This design was run with modified .lib files in place of the original ASAP7 PDK's. Gate delays, capacitances and power were changed (see the excerpt below), so these are not the results of the original ASAP7. The PDK's .lef, .gds and wire RC files are unchanged.

### config.mk
export PLATFORM = asap7
export DESIGN_NAME = fp6_normalizer
export DESIGN_NICKNAME = d
export VERILOG_FILES = /design/src/rtl/fp6_normalizer.sv
export SDC_FILE = /design/constraint.sdc
export NUM_CORES = 1
export LEC_CHECK = 0
export BC_NLDM_LIB_FILES = /design/modified/asap7sc7p5t_AO_RVT_FF_nldm_211120.lib /design/modified/asap7sc7p5t_INVBUF_RVT_FF_nldm_220122.lib /design/modified/asap7sc7p5t_OA_RVT_FF_nldm_211120.lib /design/modified/asap7sc7p5t_SIMPLE_RVT_FF_nldm_211120.lib /design/modified/asap7sc7p5t_SEQ_RVT_FF_nldm_220123.lib
export BUFFER_PORTS_ARGS = -buffer_cell BUFx2_ASAP7_75t_R
export CELL_PAD_IN_SITES_DETAIL_PLACEMENT = 1
export CELL_PAD_IN_SITES_GLOBAL_PLACEMENT = 2
export CORE_ASPECT_RATIO = 1.1
export CORE_MARGIN = 0.75
export CORE_UTILIZATION = 34
export CORNER = BC
export DETAILED_ROUTE_END_ITERATION = 10
export GPL_ROUTABILITY_DRIVEN = 0
export PLACE_DENSITY_LB_ADDON = 0.1
export SYNTH_ARGS = -nofsm -noshare
export SYNTH_HDL_FRONTEND = slang
export SYNTH_SLANG_ARGS = --single-unit
### constraint.sdc
# times in ps, capacitances in fF
create_clock -name clk -period 220 [get_ports clk]
set_clock_uncertainty 15 [all_clocks]
set_input_delay 22 -clock clk [delete_from_list [all_inputs] [get_ports clk]]
set_output_delay 22 -clock clk [all_outputs]
set_load 5 [all_outputs]
### src/rtl/fp6_normalizer.sv
// Post-add normaliser for the small FP adder: takes the raw mantissa sum with carry and the
// common exponent, normalises it one bit per cycle and returns a packed {sign, exp, frac} result.
module fp6_normalizer #(
   parameter int MANT_W = 4,
   parameter int EXP_W  = 2
) (
   input  logic                      clk,
   input  logic                      rst,
   input  logic                      in_valid,
   output logic                      in_ready,
   input  logic                      in_sign,
   input  logic [EXP_W-1:0]          in_exp,
   input  logic [MANT_W:0]           in_mant,
   output logic                      out_valid,
   input  logic                      out_ready,
   output logic [EXP_W+MANT_W-1:0]   out_result,
   output logic                      out_ovf,
   output logic                      out_unf,
   output logic                      out_zero
);

   typedef enum logic [1:0] {
      ST_IDLE  = 2'd0,
      ST_SHIFT = 2'd1,
      ST_DONE  = 2'd2
   } state_t;

   localparam logic [EXP_W-1:0]  E_MAX  = {EXP_W{1'b1}};
   localparam logic [EXP_W-1:0]  E_ZERO = {EXP_W{1'b0}};
   localparam logic [EXP_W-1:0]  E_ONE  = {{(EXP_W-1){1'b0}}, 1'b1};
   localparam logic [MANT_W:0]   M_ZERO = {(MANT_W+1){1'b0}};
   localparam logic [MANT_W:0]   M_SAT  = {1'b0, {MANT_W{1'b1}}};

   state_t               r_state;
   state_t               w_state_nxt;
   logic                 r_s;
   logic                 w_s_nxt;
   logic [EXP_W-1:0]     r_e;
   logic [EXP_W-1:0]     w_e_nxt;
   logic [MANT_W:0]      r_m;
   logic [MANT_W:0]      w_m_nxt;
   logic                 r_ovf;
   logic                 w_ovf_nxt;
   logic                 r_unf;
   logic                 w_unf_nxt;
   logic                 r_zero;
   logic                 w_zero_nxt;
   logic                 r_out_valid;
   logic                 w_out_valid_nxt;

   // State, datapath and output registers.
   always_ff @(posedge clk or posedge rst) begin
      if (rst) begin
         r_state     <= ST_IDLE;
         r_s         <= 1'b0;
         r_e         <= E_ZERO;
         r_m         <= M_ZERO;
         r_ovf       <= 1'b0;
         r_unf       <= 1'b0;
         r_zero      <= 1'b0;
         r_out_valid <= 1'b0;
      end else begin
         r_state     <= w_state_nxt;
         r_s         <= w_s_nxt;
         r_e         <= w_e_nxt;
         r_m         <= w_m_nxt;
         r_ovf       <= w_ovf_nxt;
         r_unf       <= w_unf_nxt;
         r_zero      <= w_zero_nxt;
         r_out_valid <= w_out_valid_nxt;
      end
   end

   // Next-state and datapath update; SHIFT checks are in strict priority order.
   always_comb begin
      w_state_nxt = r_state;
      w_s_nxt     = r_s;
      w_e_nxt     = r_e;
      w_m_nxt     = r_m;
      w_ovf_nxt   = r_ovf;
      w_unf_nxt   = r_unf;
      w_zero_nxt  = r_zero;
      case (r_state)
         ST_IDLE: begin
            if (in_valid) begin
               w_s_nxt     = in_sign;
               w_e_nxt     = in_exp;
               w_m_nxt     = in_mant;
               w_ovf_nxt   = 1'b0;
               w_unf_nxt   = 1'b0;
               w_zero_nxt  = 1'b0;
               w_state_nxt = ST_SHIFT;
            end else begin
               w_state_nxt = ST_IDLE;
            end
         end
         ST_SHIFT: begin
            if (r_m == M_ZERO) begin
               w_e_nxt     = E_ZERO;
               w_s_nxt     = 1'b0;
               w_zero_nxt  = 1'b1;
               w_state_nxt = ST_DONE;
            end else if (r_m[MANT_W] && (r_e == E_MAX)) begin
               // Carry at the top exponent: saturate rather than wrap.
               w_m_nxt     = M_SAT;
               w_ovf_nxt   = 1'b1;
               w_state_nxt = ST_DONE;
            end else if (r_m[MANT_W]) begin
               w_m_nxt     = r_m >> 1;
               w_e_nxt     = r_e + E_ONE;
               w_state_nxt = ST_DONE;
            end else if (r_m[MANT_W-1]) begin
               w_state_nxt = ST_DONE;
            end else if (r_e == E_ZERO) begin
               w_unf_nxt   = 1'b1;
               w_state_nxt = ST_DONE;
            end else begin
               w_m_nxt     = r_m << 1;
               w_e_nxt     = r_e - E_ONE;
               w_state_nxt = ST_SHIFT;
            end
         end
         ST_DONE: begin
            if (out_ready) begin
               w_state_nxt = ST_IDLE;
            end else begin
               w_state_nxt = ST_DONE;
            end
         end
         default: begin
            w_state_nxt = ST_IDLE;
         end
      endcase
      w_out_valid_nxt = (w_state_nxt == ST_DONE);
   end

   assign in_ready   = (r_state == ST_IDLE);
   assign out_valid  = r_out_valid;
   assign out_result = {r_s, r_e, r_m[MANT_W-2:0]};
   assign out_ovf    = r_ovf;
   assign out_unf    = r_unf;
   assign out_zero   = r_zero;

endmodule

### asap7_excerpts/config.mk
# Some lines of asap7/config.mk
# The design's config.mk overrides what is set with ?=.
export DONT_USE_CELLS          = *x1p*_ASAP7* *xp*_ASAP7*
export DONT_USE_CELLS          += SDF* ICG*
export PLACE_DENSITY ?= 0.60
export MIN_ROUTING_LAYER       ?= M2
export MIN_CLK_ROUTING_LAYER   ?= M4
export MAX_ROUTING_LAYER       ?= M7
### asap7_excerpts/tech.lef
# Some lines of asap7/lef/asap7_tech_1x_201209.lef
LAYER M2
  TYPE ROUTING ;
  DIRECTION HORIZONTAL ;
  WIDTH 0.018 ;
  PITCH 0.045 0.036 ;
END M2
LAYER M3
  TYPE ROUTING ;
  DIRECTION VERTICAL ;
  PITCH 0.036 ;
  WIDTH 0.018 ;
END M3
LAYER M4
  TYPE ROUTING ;
  DIRECTION HORIZONTAL ;
  PITCH 0.048 ;
  WIDTH 0.024 ;
END M4
LAYER M5
  TYPE ROUTING ;
  DIRECTION VERTICAL ;
  PITCH 0.048 ;
  WIDTH 0.024 ;
END M5
LAYER M6
  TYPE ROUTING ;
  DIRECTION HORIZONTAL ;
  PITCH 0.064 ;
  WIDTH 0.032 ;
END M6
LAYER M7
  TYPE ROUTING ;
  DIRECTION VERTICAL ;
  PITCH 0.064 ;
  WIDTH 0.032 ;
  TYPE ROUTING ;
  DIRECTION VERTICAL ;
END M7
# Some lines of asap7/lef/asap7sc7p5t_28_R_1x_220121a.lef
SITE asap7sc7p5t
  CLASS CORE ;
  SIZE 0.054 BY 0.270 ;
END asap7sc7p5t
### asap7_excerpts/setRC.tcl
# Some lines of asap7/setRC.tcl
# Resistance in kohm and capacitance in fF, per um of wire. Final timing uses extracted values instead.
set_layer_rc -layer M2 -resistance 4.62311E-02 -capacitance 1.84542E-01
set_layer_rc -layer M3 -resistance 3.63251E-02 -capacitance 1.53955E-01
set_layer_rc -layer M4 -resistance 2.03083E-02 -capacitance 1.89434E-01
set_layer_rc -layer M5 -resistance 1.93005E-02 -capacitance 1.71593E-01
set_layer_rc -layer M6 -resistance 1.18619E-02 -capacitance 1.76146E-01
set_layer_rc -layer M7 -resistance 1.25311E-02 -capacitance 1.47030E-01
set_wire_rc -signal -resistance 3.23151E-02 -capacitance 1.73323E-01
set_wire_rc -clock -resistance 5.13971E-02 -capacitance 1.44549E-01
### asap7_excerpts/modified/cells.lib
/* modified .lib (not the original values) */
/* An excerpt, not the whole library; the values are the modified ones that the flow read. It holds,
   for a selection of cell families, the type with the most instances after synthesis of the first
   run. Some cells of the worst setup path after synthesis of the first run are included. Some of
   that path's arcs have their delay table, with only the index points near the path's slews and
   loads. Of an arc's conditions, only those that set its delay on the path are kept. Further tables
   are examples, with their first few index points only. Units and nominal conditions, the same in
   each file, are given once. Everything else is left out. */
/* /design/modified/asap7sc7p5t_AO_RVT_FF_nldm_211120.lib (modified) */
library (asap7sc7p5t_AO_RVT_FF_nldm_211120) {
  delay_model : table_lookup;
  capacitive_load_unit (1,ff);
  leakage_power_unit : "1pW";
  time_unit : "1ps";
  voltage_unit : "1V";
  input_threshold_pct_fall : 50;
  input_threshold_pct_rise : 50;
  nom_voltage : 0.77;
  output_threshold_pct_fall : 50;
  output_threshold_pct_rise : 50;
  slew_lower_threshold_pct_fall : 10;
  slew_lower_threshold_pct_rise : 10;
  slew_upper_threshold_pct_fall : 90;
  slew_upper_threshold_pct_rise : 90;
  lu_table_template (delay_template_7x7_x1) {
    variable_1 : input_net_transition;
    variable_2 : total_output_net_capacitance;
  }
  power_lut_template (power_template_7x7_x1) {
    variable_1 : input_transition_time;
    variable_2 : total_output_net_capacitance;
  }
  cell (AO21x1_ASAP7_75t_R) {
    area : 0.08748;
    leakage_power () {
      value : 52.4897;
    }
    pin (Y) {
      direction : output;
      function : "(A1 * A2) + (B)";
      timing () {
        related_pin : "A1";
        timing_sense : positive_unate;
        timing_type : combinational;
        cell_rise (delay_template_7x7_x1) {
          index_1 ("5, 10");
          index_2 ("0.72, 1.44, 2.88");
          values ( \
            "9.72135, 11.5147, 14.7269", \
            "10.4135, 12.2098, 15.4178" \
          );
        }
      }
      internal_power () {
        related_pin : "B";
        when : "(!A1 * !A2)";
        rise_power (power_template_7x7_x1) {
          index_1 ("5, 10, 20");
          index_2 ("0.72, 1.44");
          values ( \
            "0.104633, 0.109555", \
            "0.0996089, 0.103659", \
            "0.0966672, 0.100339" \
          );
        }
      }
    }
    pin (A1) {
      direction : input;
      capacitance : 0.719209;
    }
    pin (A2) {
      direction : input;
      capacitance : 0.735641;
    }
    pin (B) {
      direction : input;
      capacitance : 0.735977;
    }
  }
}
/* /design/modified/asap7sc7p5t_INVBUF_RVT_FF_nldm_220122.lib (modified) */
library (asap7sc7p5t_INVBUF_RVT_FF_nldm_211120) {
  lu_table_template (delay_template_7x7_x1) {
    variable_1 : input_net_transition;
    variable_2 : total_output_net_capacitance;
  }
  cell (BUFx2_ASAP7_75t_R) {
    area : 0.0729;
    leakage_power () {
      value : 55.6663;
    }
    pin (Y) {
      direction : output;
      function : "A";
    }
    pin (A) {
      direction : input;
      capacitance : 0.709762;
    }
  }
  cell (BUFx3_ASAP7_75t_R) {
    area : 0.08748;
    pin (Y) {
      direction : output;
      function : "A";
      timing () {
        related_pin : "A";
        timing_sense : positive_unate;
        timing_type : combinational;
        cell_fall (delay_template_7x7_x1) {
          index_1 ("5, 10, 20");
          index_2 ("2.88, 5.76, 11.52");
          values ( \
            "13.7857, 16.5021, 21.2998", \
            "15.4008, 18.1104, 22.91", \
            "18.4813, 21.196, 26.0084" \
          );
        }
      }
    }
    pin (A) {
      direction : input;
      capacitance : 0.853021;
    }
  }
  cell (INVx1_ASAP7_75t_R) {
    area : 0.04374;
    leakage_power () {
      value : 11.7418;
    }
    pin (Y) {
      direction : output;
      function : "!A";
      timing () {
        related_pin : "A";
        timing_sense : negative_unate;
        timing_type : combinational;
        cell_rise (delay_template_7x7_x1) {
          index_1 ("5, 10");
          index_2 ("0.72, 1.44, 2.88");
          values ( \
            "3.50068, 4.83177, 7.43825", \
            "4.49689, 5.96524, 8.55998" \
          );
        }
      }
    }
    pin (A) {
      direction : input;
      capacitance : 0.711065;
    }
  }
}
/* /design/modified/asap7sc7p5t_OA_RVT_FF_nldm_211120.lib (modified) */
library (asap7sc7p5t_OA_RVT_FF_nldm_211120) {
  lu_table_template (delay_template_7x7_x1) {
    variable_1 : input_net_transition;
    variable_2 : total_output_net_capacitance;
  }
  cell (OA211x2_ASAP7_75t_R) {
    area : 0.11664;
    pin (Y) {
      direction : output;
      function : "(A1 * B * C) + (A2 * B * C)";
      timing () {
        related_pin : "A1";
        timing_sense : positive_unate;
        timing_type : combinational;
        cell_fall (delay_template_7x7_x1) {
          index_1 ("10, 20");
          index_2 ("1.44, 2.88");
          values ( \
            "22.6805, 25.3943", \
            "24.7712, 27.4686" \
          );
        }
      }
    }
    pin (A1) {
      direction : input;
      capacitance : 0.698104;
    }
    pin (A2) {
      direction : input;
      capacitance : 0.735841;
    }
    pin (B) {
      direction : input;
      capacitance : 0.563752;
    }
    pin (C) {
      direction : input;
      capacitance : 0.576967;
    }
  }
  cell (OA21x2_ASAP7_75t_R) {
    area : 0.10206;
    leakage_power () {
      value : 41.4375;
    }
    pin (Y) {
      direction : output;
      function : "(A1 * B) + (A2 * B)";
      timing () {
        related_pin : "B";
        timing_sense : positive_unate;
        timing_type : combinational;
        when : "(A1 * !A2)";
        cell_rise (delay_template_7x7_x1) {
          index_1 ("10, 20, 40");
          index_2 ("1.44, 2.88, 5.76");
          values ( \
            "16.6245, 19.0974, 23.345", \
            "18.3637, 20.833, 25.084", \
            "21.0616, 23.5953, 27.9097" \
          );
        }
      }
    }
    pin (A1) {
      direction : input;
      capacitance : 0.797681;
    }
    pin (A2) {
      direction : input;
      capacitance : 0.836552;
    }
    pin (B) {
      direction : input;
      capacitance : 0.820854;
    }
  }
}
/* /design/modified/asap7sc7p5t_SIMPLE_RVT_FF_nldm_211120.lib (modified) */
library (asap7sc7p5t_SIMPLE_RVT_FF_nldm_250407) {
  lu_table_template (delay_template_7x7) {
    variable_1 : input_net_transition;
    variable_2 : total_output_net_capacitance;
  }
  power_lut_template (power_template_7x7) {
    variable_1 : input_transition_time;
    variable_2 : total_output_net_capacitance;
  }
  cell (AND2x2_ASAP7_75t_R) {
    area : 0.08748;
    cell_leakage_power : 60.3171;
    leakage_power () {
      value : 60.3171;
    }
    pin (Y) {
      direction : output;
      function : "(A * B)";
    }
    pin (A) {
      direction : input;
      capacitance : 0.63339;
    }
    pin (B) {
      direction : input;
      capacitance : 0.646252;
    }
  }
  cell (AND5x2_ASAP7_75t_R) {
    area : 0.2916;
    pin (Y) {
      direction : output;
      function : "(A * B * C * D * E)";
      timing () {
        related_pin : "C";
        timing_sense : positive_unate;
        timing_type : combinational;
        cell_fall (delay_template_7x7) {
          index_1 ("20, 40");
          index_2 ("5.76, 11.52");
          values ( \
            "24.1927, 30.0619", \
            "29.178, 35.0593" \
          );
        }
      }
    }
    pin (A) {
      direction : input;
      capacitance : 1.21703;
    }
    pin (B) {
      direction : input;
      capacitance : 1.16323;
    }
    pin (C) {
      direction : input;
      capacitance : 1.19884;
    }
    pin (D) {
      direction : input;
      capacitance : 1.16154;
    }
    pin (E) {
      direction : input;
      capacitance : 1.14841;
    }
  }
  cell (NAND2x1_ASAP7_75t_R) {
    area : 0.08748;
    cell_leakage_power : 41.623;
    leakage_power () {
      value : 41.623;
    }
    pin (Y) {
      direction : output;
      function : "(!A) + (!B)";
      timing () {
        related_pin : "B";
        timing_sense : negative_unate;
        timing_type : combinational;
        cell_rise (delay_template_7x7) {
          index_1 ("10, 20");
          index_2 ("0.72, 1.44, 2.88");
          values ( \
            "5.61879, 7.1398, 10.0009", \
            "7.23326, 9.2448, 12.4307" \
          );
        }
      }
      internal_power () {
        related_pin : "B";
        rise_power (power_template_7x7) {
          index_1 ("5, 10");
          index_2 ("0.72, 1.44");
          values ( \
            "0.212373, 0.232193", \
            "0.193697, 0.210893" \
          );
        }
      }
    }
    pin (A) {
      direction : input;
      capacitance : 1.46741;
    }
    pin (B) {
      direction : input;
      capacitance : 1.46955;
    }
  }
  cell (NOR2x1_ASAP7_75t_R) {
    area : 0.08748;
    cell_leakage_power : 19.7253;
    leakage_power () {
      value : 19.7253;
    }
    pin (Y) {
      direction : output;
      function : "(!A * !B)";
      timing () {
        related_pin : "A";
        timing_sense : negative_unate;
        timing_type : combinational;
        cell_rise (delay_template_7x7) {
          index_1 ("5, 10, 20");
          index_2 ("0.72, 1.44");
          values ( \
            "6.10934, 7.81028", \
            "7.20671, 8.96194", \
            "8.62048, 10.7132" \
          );
        }
      }
    }
    pin (A) {
      direction : input;
      capacitance : 1.28554;
    }
    pin (B) {
      direction : input;
      capacitance : 1.30294;
    }
  }
  cell (OR3x1_ASAP7_75t_R) {
    area : 0.08748;
    cell_leakage_power : 34.2191;
    leakage_power () {
      value : 34.2191;
    }
    pin (Y) {
      direction : output;
      function : "(A) + (B) + (C)";
      timing () {
        related_pin : "C";
        timing_sense : positive_unate;
        timing_type : combinational;
        cell_fall (delay_template_7x7) {
          index_1 ("5, 10");
          index_2 ("0.72, 1.44");
          values ( \
            "20.3405, 22.9847", \
            "21.2515, 23.8946" \
          );
        }
      }
    }
    pin (A) {
      direction : input;
      capacitance : 0.699454;
    }
    pin (B) {
      direction : input;
      capacitance : 0.65611;
    }
    pin (C) {
      direction : input;
      capacitance : 0.691507;
    }
  }
  cell (TIEHIx1_ASAP7_75t_R) {
    area : 0.04374;
    cell_leakage_power : 0.44972;
    leakage_power () {
      value : 0.44972;
    }
    pin (H) {
      direction : output;
      function : "1";
    }
  }
}
/* /design/modified/asap7sc7p5t_SEQ_RVT_FF_nldm_220123.lib (modified) */
library (asap7sc7p5t_SEQ_RVT_FF_nldm_220123) {
  lu_table_template (delay_template_7x7) {
    variable_1 : input_net_transition;
    variable_2 : total_output_net_capacitance;
  }
  power_lut_template (passive_power_template_7x1) {
    variable_1 : input_transition_time;
  }
  cell (DFFASRHQNx1_ASAP7_75t_R) {
    area : 0.37908;
    leakage_power () {
      value : 68.6416;
    }
    pin (QN) {
      direction : output;
      function : "IQN";
      timing () {
        related_pin : "CLK";
        timing_sense : non_unate;
        timing_type : rising_edge;
        cell_fall (delay_template_7x7) {
          index_1 ("5, 10, 20");
          index_2 ("1.44, 2.88, 5.76");
          values ( \
            "30.3305, 35.0675, 42.2924", \
            "31.4834, 36.2209, 43.4437", \
            "33.5804, 38.3243, 45.5475" \
          );
        }
      }
    }
    pin (CLK) {
      direction : input;
      capacitance : 0.623908;
      internal_power () {
        when : "(!D * !RESETN * !SETN * !QN)";
        rise_power (passive_power_template_7x1) {
          index_1 ("5, 10");
          values ( \
            "0.471645, 0.464821" \
          );
        }
      }
    }
    pin (D) {
      direction : input;
      capacitance : 0.773052;
    }
    pin (RESETN) {
      direction : input;
      capacitance : 0.995607;
    }
    pin (SETN) {
      direction : input;
      capacitance : 1.44393;
    }
    ff (IQN,IQNN) {
      clear : "!SETN";
      clocked_on : "CLK";
      next_state : "!D";
      preset : "!RESETN";
    }
  }
}
# results with the modified .lib
### Use of the excerpt's cells after synthesis of the first run

Cells by type:

| cell type | count | area of all instances (µm²) |
|---|---|---|
| AO21x1 | 14 | 1.225 |
| INVx1 | 14 | 0.612 |
| DFFASRHQNx1 | 13 | 4.928 |
| NAND2x1 | 8 | 0.700 |
| OR3x1 | 8 | 0.700 |
| AND2x2 | 5 | 0.437 |
| BUFx2 | 5 | 0.364 |
| NOR2x1 | 4 | 0.350 |
| OA21x2 | 3 | 0.306 |
| OA211x2 | 2 | 0.233 |
| AND5x2 | 1 | 0.292 |
| BUFx3 | 1 | 0.087 |
| TIEHIx1 | 1 | 0.044 |
| types not in the excerpt (13) | 26 | 3.120 |
| all cells | 105 | 13.399 |

### Cell delays on the worst setup path before layout of the first run

Ideal clock, no wire load.

| launch | value |
|---|---|
| kind | reg-to-reg |
| clock arrival at the launching flip-flop | 0.0 ps |

Arc by arc:

| cell type | pins | edges | input slew (ps) | load (fF) | arc delay (ps) | output arrival (ps) |
|---|---|---|---|---|---|---|
| DFFASRHQNx1 | CLK->QN | rise->fall | 0.0 | 5.06 | 39.4 | 39.4 |
| AND5x2 | C->Y | fall->fall | 27.9 | 7.04 | 27.5 | 66.8 |
| OA211x2 | A1->Y | fall->fall | 18.0 | 0.69 | 23.0 | 89.8 |
| OR3x1 | C->Y | fall->fall | 9.1 | 0.85 | 21.6 | 111.4 |
| BUFx3 | A->Y | fall->fall | 9.6 | 6.71 | 18.8 | 130.1 |
| NAND2x1 | B->Y | fall->rise | 14.3 | 0.82 | 6.6 | 136.7 |
| OA21x2 | B->Y | rise->rise | 10.8 | 0.77 | 15.6 | 152.3 |

| end of the path | value |
|---|---|
| arrival time | 152.3 ps |
| required time | 194.0 ps |
| setup slack | 41.7 ps |

# results with the modified .lib
==> results of run 1 <==
==> sequential cells by signal (all words and copies together), names as in the netlist <==
| signal | flops |
|---|---|
| r_e | 2 |
| out_zero | 1 |
| out_valid | 1 |
| out_unf | 1 |
| r_state | 1 |
| r_m | 5 |
| r_s | 1 |
| out_ovf | 1 |
==> logic make-up (layout without fill, tap and decap cells) <==
group / count (synthesis) / after routing / synth area share [%]
simple gates: 37 / 37 / 27.4
compound gates: 29 / 29 / 24.0
buf+inv: 25 / 57 / 11.4
flops: 13 / 13 / 36.8
other cells: 1 / 13 / 0.326
==> final cells by class <==
type,count,area (um2)
clock buffers,4,0.292
tie cells,13,0.569
flip-flops and latches,13,4.93
repair buffers,37,2.74
fillers,271,20.9
well taps,48,1.40
multi-input cells,66,6.90
inverters,16,0.729
==> stage by stage <==
stage	setup slack (ps)	area (um2)	cells	hold WS, ps
2_1_floorplan	41.7	13.9	117	9.93
3_3_place_gp	27.0	16.4	181	15.3
3_5_place_dp	24.6	16.4	181	15.4
4_1_cts	20.5	17.3	193	0.209
5_1_grt	15.4	17.6	197	2.70
6_report	19.9	17.6	197	2.34
==> cell usage after synthesis <==
library cell	instances	area (um2)
BUFx2	5	0.365
INVx1	14	0.612
OAI21x1	2	0.233
OR2x2	3	0.262
NOR3x2	1	0.292
INVx2	2	0.117
AND3x1	5	0.437
TIEHIx1	1	0.0437
OA211x2	2	0.233
OA21x2	3	0.306
OR3x1	8	0.700
AND2x2	5	0.437
AOI221x1	1	0.204
OR3x2	1	0.102
AOI21x1	2	0.233
AND5x2	1	0.292
BUFx3	1	0.0875
BUFx4f	3	0.350
NAND2x1	8	0.700
DFFASRHQNx1	13	4.93
AO21x1	14	1.22
NOR2x1	4	0.350
AOI211x1	3	0.525
AND3x2	1	0.102
AO221x1	1	0.146
AO32x1	1	0.117
==> cell usage in the layout (no fill, tap or decap) <==
master       netlist  layout
BUFx2              5      38
INVx1             14      14
AO21x1            14      14
DFFASRHQNx1       13      13
TIEHIx1            1      13
NAND2x1            8       8
OR3x1              8       8
AND3x1             5       5
AND2x2             5       5
NOR2x1             4       4
OR2x2              3       3
AOI211x1           3       3
OA21x2             3       3
BUFx3              1       3
INVx2              2       2
OAI21x1            2       2
OA211x2            2       2
AOI21x1            2       2
AND3x2             1       1
AND5x2             1       1
NOR3x2             1       1
AO221x1            1       1
OR3x2              1       1
AO32x1             1       1
AOI221x1           1       1
==> worst max path at each step <==
stage,endpoint,cells past startpoint
after global routing,r_m[0]$_DFFE_PP0P_,5
after floorplan,r_m[1]$_DFFE_PP0P_,6
after global placement,r_m[1]$_DFFE_PP0P_,5
after CTS,r_m[1]$_DFFE_PP0P_,5
final,r_m[0]$_DFFE_PP0P_,5
after detailed placement,r_m[1]$_DFFE_PP0P_,5
==> critical path, cell delays in order (launching register included) <==
cell and delay [ps]:
DFFASRHQNx1 50, AND5x2 32, OA211x2 24, OR3x1 40, NAND2x1 11, OA21x2 16
==> metal layers <==
| layer | wire length (um) | vias up | track usage, % |
|---|---|---|---|
| M2 | 115 | 577 | 13.2 |
| M5 | 7 | 0 | 1.59 |
| M7 | 0 | - | 0 |
| M3 | 138 | 43 | 12.4 |
| M1 | - | 421 | - |
| M4 | 14 | 20 | 1.78 |
| M6 | 0 | 0 | 0 |
==> repair_timing <==
action / 4_1_cts / 5_1_grt
resized for setup: 0 / 0
hold endpoints to repair: 18 / 4
hold buffers: 8 / 4
==> where the power goes <==
part	internal [mW]	switching, mW
logic	0.206	0.285
registers	0.199	0.0603
clock network	0.0221	0.0360
==> results by group, run 1 <==
Run status
  – Outcome: finished, final reports clean

Critical path
  – CP endpoint kind: flop
  – Worst EP arrival: 208 ps
  – FF-to-FF Start: r_m[4]$_DFFE_PP0P_
  – Kind of critical path: reg -> reg
  – Crit path launch type: flop
  – Worst reg2reg setup slack: 20 ps
  – Crit path max fanout: 8
  – R2R Path End: r_m[0]$_DFFE_PP0P_
  – Critical Path Source: r_m[4]$_DFFE_PP0P_
  – Reg2reg path depth: 5
  – Critical Path RT: 228 ps

Final layout
  – Core Util, Final: 45.6%
  – Share of post-route cells with drive strength above 1: 40.3%
  – Nets@finish: 162
  – Inserted Diodes: 0
  – Layout Area Growth over Synthesis: 31.0%

Clocking
  – Clock slew seen by the registers of the worst setup and hold paths: 22 ps
  – CTS tree: built
  – CTS Buf Count: 3
  – H-Tree Depth: 1
  – Postcts setup bufs: 0
  – Insertion delay to the later sink of the worst-skew pair: 33 ps
  – Root Buffer: BUFx2
  – Sinks on Clock Net: 13
  – CTS Buffer Depth: 2

Floorplan
  – Starting Density: 34.8%
  – Core Box Area: 38.5 um2
  – Die X: 7.49 um
  – Full die area: 60.5 um2
  – Row cnt: 24
  – Height of the chip: 8.08 um
  – IO Count: 23

STA
  – Final number of hold-violating endpoints: 0
  – Worst rel slew slack: 78.8%
  – Fmax: 5.00 GHz
  – Slew @ Worst Pin: 67.9 ps
  – Fin. max-slew vios: 0
  – Crit share post-route: 90.9%
  – Setup violators final: 0
  – Tmin final: 200 ps
  – Setup TNS: 0 ps
  – RSZ-0062 raised after global routing: no

Placement
  – # port buffers: 22
  – Post-DP HPWL: 214 um

Power and ir drop
  – P_leak: 4.40 nW
  – Power, Total: 0.808 mW
  – Pwr dens: 46100 nW/um2
  – Maximum vdd drop: 5260 uV

Synth
  – Syn_area_per_cell: 0.128 um2
  – Library cells used by synthesis: 26
  – Cell Area, Synth: 13.4 um2
  – Warning count from the yosys run: 1
  – Yosys reg bits: 13
  – Synth Instances: 105
  – Register area share after synthesis: 36.8%

Global routing
  – Largest net degree at the start of global routing: 14
  – Total grt overflow: 0
  – First-pass GRT wire length: 463 um
  – Tot GR Track Use: 6.01%
  – Vias in the first global route: 1060

Route
  – # DRC: 0
  – Vias per cell: 5.39
  – Iter 0 DRT Violations: 15
  – Drt pass-1 iters: 2
  – DR vias: 1061
  – Final WL: 276 um
  – Post-route ant nets: 0
  – Routed WL per cell: 1.40 um

Job
  – Maxcap violations: 0

Hold path
  – HP Class: in -> async
No activity file was read; power rests on OpenSTA's default activity.
==> inputs of run 2 (changes only) <==
--- a/config.mk
+++ b/config.mk
@@ -15,6 +15,7 @@
 export CORNER = BC
 export DETAILED_ROUTE_END_ITERATION = 10
 export GPL_ROUTABILITY_DRIVEN = 0
+export MAX_ROUTING_LAYER = M5
 export PLACE_DENSITY_LB_ADDON = 0.1
 export SYNTH_ARGS = -nofsm -noshare
 export SYNTH_HDL_FRONTEND = slang
==> constraint.sdc (replaced) <==
# times in ps, capacitances in fF
create_clock -name clk -period 220 [get_ports clk]
set_clock_uncertainty 15 [all_clocks]
set_input_delay 66 -clock clk [delete_from_list [all_inputs] [get_ports clk]]
set_output_delay 66 -clock clk [all_outputs]
set_load 5 [all_outputs]
# results with the modified .lib
==> run 2 against run 1 <==
Compared with the run above:
- global-route usage rose by 2.2 points
- via count fell by 5.7%
- total power decreased by 1.7%
- worst hold slack better by 14 ps
- maximum frequency fell by 1.4%
- design area decreased by 6.0%
- clock power barely moved
- combinational power fell by 4.9%
- sequential cell count is the same
- critical path depth is 3 lower
- wire length grew 1.4%
- sequential share of layout area rose by 1.8 points
- largest cell class unchanged
- highest routed layer unchanged
==> results by group, run 2 (synthesis gave the netlist of run 1 again) <==
Route
  – Vias per cell: 5.46 (+1.5%)
  – Routed WL per cell: 1.53 um (+9.2%)
  – Final WL: 280 um (+1.4%)
  – DR vias: 1000 (-5.7%)
  – Wl on M2: 114 um (-0.87%)
  – Post-route ant nets: 0 (unchanged)
  – Iter 0 DRT Violations: 13 (-2)
  – # DRC: 0 (unchanged)
  – Drt pass-1 iters: 2 (unchanged)
  – M3 WL post-DR: 141 um (+2.2%)
  – DR WL M4: 10 um (-29%)

STA
  – Worst rel slew slack: 78.2% (-0.54 points)
  – Final number of hold-violating endpoints: 0 (unchanged)
  – Tmin final: 203 ps (+2.84 ps)
  – Slew @ Worst Pin: 69.6 ps (+1.73 ps)
  – Fin. max-slew vios: 0 (unchanged)
  – Setup violators final: 0 (unchanged)
  – Setup TNS: 0 ps (unchanged)
  – Fmax: 4.93 GHz (-1.4%)
  – RSZ-0062 raised after global routing: no
  – Crit share post-route: 92.2% (+1.3 points)

Critical path
  – Cell family with the largest share of critical-path delay: flip-flops
  – Kind of critical path: reg -> out
  – CP Cell Sequence: AND2x2 -> BUFx2
  – CP endpoint kind: primary output
  – Worst EP arrival: 122 ps (-86 ps)
  – Worst Path Buf+Inv: 1 (+1)
  – Slowest-stage cell, CP: DFFASRHQNx1
  – Critical Path RT: 139 ps (-89 ps)
  – CP peak stage delay: 49 ps (about the same)
  – Crit path launch type: flop
  – Crit path max fanout: 7 (-1)
  – Worst reg2reg setup slack: 30 ps (+10 ps)

Power and ir drop
  – P_leak: 3.97 nW (-9.8%)
  – Pwr dens: 48200 nW/um2 (+4.6%)
  – Maximum vdd drop: 4760 uV (-9.6%)
  – Power, Total: 0.795 mW (-1.7%)

Clocking
  – Sinks on Clock Net: 13 (unchanged)
  – CTS Buffer Depth: 2 (unchanged)
  – Insertion delay to the later sink of the worst-skew pair: 33 ps (about the same)
  – Clock slew seen by the registers of the worst setup and hold paths: 22 ps (about the same)
  – Post-CTS resize count: 0 (unchanged)
  – Postcts setup bufs: 0 (unchanged)
  – CTS hold repair buffers: 0 (-8)
  – Root Buffer: BUFx2
  – H-Tree Depth: 1 (unchanged)
  – CTS Buf Count: 3 (unchanged)
  – CTS tree: built

Floorplan
  – Full die area: 60.5 um2 (unchanged)
  – Row cnt: 24 (unchanged)
  – Height of the chip: 8.08 um (unchanged)
  – IO Count: 23 (unchanged)
  – Core Box Area: 38.5 um2 (unchanged)
  – Starting Density: 34.8% (unchanged)
  – Die X: 7.49 um (unchanged)

Final layout
  – Share of post-route cells with drive strength above 1: 34.1% (-6.2 points)
  – Nets@finish: 148 (-8.6%)
  – Layout Area Growth over Synthesis: 23.2%
  – Largest regs: r_m (5), r_e (2)
  – Inserted Diodes: 0 (unchanged)
  – Most common cell after layout, fill and taps aside: BUFx2
  – Most frequent cells in the layout: BUFx2 (26), INVx1 (14), AO21x1 (14), DFFASRHQNx1 (13), TIEHIx1 (13)
  – Max reg flops: 5 (unchanged)
  – Largest Register: r_m

Global routing
  – Largest net degree at the start of global routing: 14 (unchanged)
  – First-pass GRT wire length: 481 um (+3.9%)
  – Vias in the first global route: 1070 (+0.94%)
  – Total grt overflow: 0 (unchanged)
  – Tot GR Track Use: 8.16% (+2.2 points)

Placement
  – Post-DP HPWL: 221 um (+3.1%)
  – # port buffers: 22 (unchanged)

Job
  – Maxcap violations: 0 (unchanged)

Run status
  – Outcome: finished, final reports clean

Hold path
  – HP Class: reg -> reg
run 2: cell type report:
class | instances | area [um2]
well taps | 48 | 1.40
inverters | 16 | 0.729
flip-flops and latches | 13 | 4.93
tie cells | 13 | 0.569
repair buffers | 23 | 1.69
multi-input cells | 66 | 6.90
fillers | 274 | 22.0
clock buffers | 4 | 0.292
run 2: metrics by stage:
step	hold slack, ps	setup slack [ps]	utilization (%)	instance area (um2)	cells
3_3_place_gp	15.3	32.3	42.1	16.2	179
5_1_grt	17.8	12.5	42.9	16.5	183
4_1_cts	16.3	16.2	42.9	16.5	183
6_report	16.3	17.1	42.9	16.5	183
3_5_place_dp	16.2	32.0	42.1	16.2	179
2_1_floorplan	14.3	41.7	-	13.9	117
run 2: worst paths after layout:
check                                            end           startpoint  cells after the start
worst max register to register    r_m[1]$_DFFE_PP0P_   r_m[1]$_DFFE_PP0P_                      5
worst max-delay path                        in_ready  out_valid$_DFF_PP0_                      2
min in group asynchronous         r_m[2]$_DFFE_PP0P_                  rst                      2
worst min register to register   out_ovf$_DFFE_PP0P_  out_ovf$_DFFE_PP0P_                      1
max in group asynchronous       r_state[0]$_DFF_PP0_                  rst                      2
worst min-delay path             out_ovf$_DFFE_PP0P_  out_ovf$_DFFE_PP0P_                      1
run 2: worst reg2reg max path, stage delays in order (launching register included):
cell	delay, ps
DFFASRHQNx1	45
AND5x2	29
OA211x2	25
OR3x1	39
NAND2x1	13
OA21x2	16
run 2: per-layer routing:
layer	vias up	track usage, %	part of all wire, %
M5	0	2.74	4.3
M6	0	-	0
M4	18	1.37	3.6
M7	-	-	0
M1	393	-	-
M2	545	12.6	41
M3	44	13.6	50
run 2: power breakdown:
part           total (mW)  switching, mW  internal, mW  leakage [nW]
clock network      0.0585         0.0364        0.0221         0.111
registers           0.270         0.0706         0.199         0.525
logic               0.467          0.272         0.195          3.33
total               0.795          0.379         0.416          3.97
==> inputs of run 3 (changes only) <==
==> constraint.sdc (replaced) <==
# times in ps, capacitances in fF
create_clock -name clk -period 220 [get_ports clk]
set_clock_uncertainty 15 [all_clocks]
set_input_delay 22 -clock clk [delete_from_list [all_inputs] [get_ports clk]]
set_output_delay 22 -clock clk [all_outputs]
set_load 5 [all_outputs]
# results with the modified .lib
==> run 3 against run 2 <==
Compared with the run above:
- die area stayed put
- cell count is 7.7% higher
- utilization is 2.7 points higher
- first-iteration DRC count is 85% higher
- sequential power is 4% lower
- highest routed layer unchanged
==> results by group, run 3 (synthesis gave the netlist of run 1 again) <==
Floorplan
  – IO Count: 23 (unchanged)
  – Starting Density: 34.8% (unchanged)
  – Full die area: 60.5 um2 (unchanged)
  – Height of the chip: 8.08 um (unchanged)
  – Die X: 7.49 um (unchanged)
  – Row cnt: 24 (unchanged)
  – Core Box Area: 38.5 um2 (unchanged)

STA
  – Final WS setup: 19.9 ps (+2.81 ps)
  – Final number of hold-violating endpoints: 0 (unchanged)
  – RSZ-0062 raised after global routing: no
  – Crit share post-route: 90.9% (-1.3 points)
  – Setup violators final: 0 (unchanged)
  – Setup TNS: 0 ps (unchanged)
  – Slew @ Worst Pin: 67.9 ps (-1.74 ps)
  – Fin. max-slew vios: 0 (unchanged)
  – Tmin final: 200 ps (-2.81 ps)
  – Fmax: 5.00 GHz (+1.4%)
  – Worst rel slew slack: 78.8% (+0.54 points)

Final layout
  – Sequential cell area: 4.93 um2 (unchanged)
  – Largest Register: r_m
  – Max reg flops: 5 (unchanged)
  – Nets@finish: 162 (+9.5%)
  – Fill cell count: 271 (-1.1%)
  – Share of post-route cells with drive strength above 1: 40.3% (+6.2 points)
  – Inserted Diodes: 0 (unchanged)
  – Most common cell after layout, fill and taps aside: BUFx2
  – Most frequent cells in the layout: BUFx2 (38), INVx1 (14), AO21x1 (14), DFFASRHQNx1 (13), TIEHIx1 (13)
  – Multi-input logic area: 6.90 um2 (unchanged)
  – Largest regs: r_m (5), r_e (2)
  – Layout Area Growth over Synthesis: 31.0%

Power and ir drop
  – P_leak: 4.40 nW (+11%)
  – Maximum vdd drop: 5260 uV (+11%)
  – Pwr dens: 46000 nW/um2 (-4.4%)

Route
  – Wl on M2: 118 um (+3.5%)
  – Final WL: 275 um (-1.8%)
  – Iter 0 DRT Violations: 24 (+11)
  – # DRC: 0 (unchanged)
  – Routed WL per cell: 1.40 um (-8.8%)
  – Post-route ant nets: 0 (unchanged)
  – DR vias: 1044 (+4.4%)
  – DR WL M4: 12 um (+20%)
  – Vias per cell: 5.30 (-3.0%)
  – M3 WL post-DR: 135 um (-4.3%)
  – Drt pass-1 iters: 2 (unchanged)

Global routing
  – Vias in the first global route: 1057 (-1.2%)
  – Total grt overflow: 0 (unchanged)
  – Largest net degree at the start of global routing: 14 (unchanged)
  – First-pass GRT wire length: 466 um (-3.1%)
  – Tot GR Track Use: 7.83% (-0.34 points)

Clocking
  – CTS Buf Count: 3 (unchanged)
  – CTS tree: built
  – Sinks on Clock Net: 13 (unchanged)
  – Root Buffer: BUFx2
  – H-Tree Depth: 1 (unchanged)
  – Clock slew seen by the registers of the worst setup and hold paths: 22 ps (about the same)
  – CTS Buffer Depth: 2 (unchanged)
  – Insertion delay to the later sink of the worst-skew pair: 33 ps (about the same)
  – Postcts setup bufs: 0 (unchanged)

Placement
  – Setup WS pre-CTS: 24.6 ps (-7.43 ps)
  – Post-DP HPWL: 214 um (-3.0%)
  – # port buffers: 22 (unchanged)

Critical path
  – Worst reg2reg setup slack: 20 ps (-10 ps)
  – Critical Path RT: 228 ps (+89 ps)
  – Crit path max fanout: 8 (+1)
  – Crit path launch type: flop
  – Critical Path Source: r_m[4]$_DFFE_PP0P_
  – Kind of critical path: reg -> reg
  – Worst EP arrival: 208 ps (+86 ps)
  – FF-to-FF Start: r_m[4]$_DFFE_PP0P_
  – CP endpoint kind: flop

Job
  – Maxcap violations: 0 (unchanged)

Run status
  – Outcome: finished, final reports clean

Hold path
  – HP Class: in -> async
## run 3: timing repair
action | in CTS | in global routing
gates resized for setup | 0 | 0
hold endpoints to repair | 18 | 4
hold buffers | 8 | 4
## run 3: path summary, 6_finish.rpt
check                                      endpoint  cells after the start
worst max-delay path             r_m[0]$_DFFE_PP0P_                      5
worst min-delay path             r_m[3]$_DFFE_PP0P_                      3
worst max register to register   r_m[0]$_DFFE_PP0P_                      5
worst min register to register  out_unf$_DFFE_PP0P_                      1
min in group clk                 r_e[0]$_DFFE_PP0P_                      4
max in group asynchronous        r_e[0]$_DFFE_PP0P_                      3
## run 3: layout make-up
cell class              count  area share [%]
tie cells                  13            3.24
inverters                  16            4.15
multi-input cells          66            39.3
repair buffers             37            15.6
well taps                  48            7.97
clock buffers               4            1.66
flip-flops and latches     13            28.1
## run 3: metal layers
layer  track usage [%]  part of all wire (%)  up-vias
M7                   -                     0        -
M2                13.5                    43      567
M4                1.64                   4.4       18
M5                1.87                   2.9        0
M1                   -                     -      421
M6                   -                     0        0
M3                12.1                    49       38
## run 3: worst max-delay path, stage by stage (launching register included)
cell and delay (ps):
DFFASRHQNx1 50, AND5x2 32, OA211x2 24, OR3x1 40, NAND2x1 11, OA21x2 16
## run 3: per-stage QoR
stage | utilization, % | area (um2) | hold WS (ps) | std cells | power, mW
2_1_floorplan | - | 13.9 | 9.93 | 117 | 0.699
3_3_place_gp | 42.6 | 16.4 | 15.3 | 181 | 0.752
3_5_place_dp | 42.6 | 16.4 | 15.4 | 181 | 0.752
4_1_cts | 44.8 | 17.3 | 0.200 | 193 | 0.812
5_1_grt | 45.6 | 17.6 | 2.72 | 197 | 0.841
6_report | 45.6 | 17.6 | 2.25 | 197 | 0.808
## run 3: power breakdown
| group | leakage [nW] | switching (mW) | internal [mW] |
|---|---|---|---|
| registers | 0.525 | 0.0604 | 0.199 |
| clock network | 0.111 | 0.0359 | 0.0221 |
| logic | 3.76 | 0.285 | 0.206 |
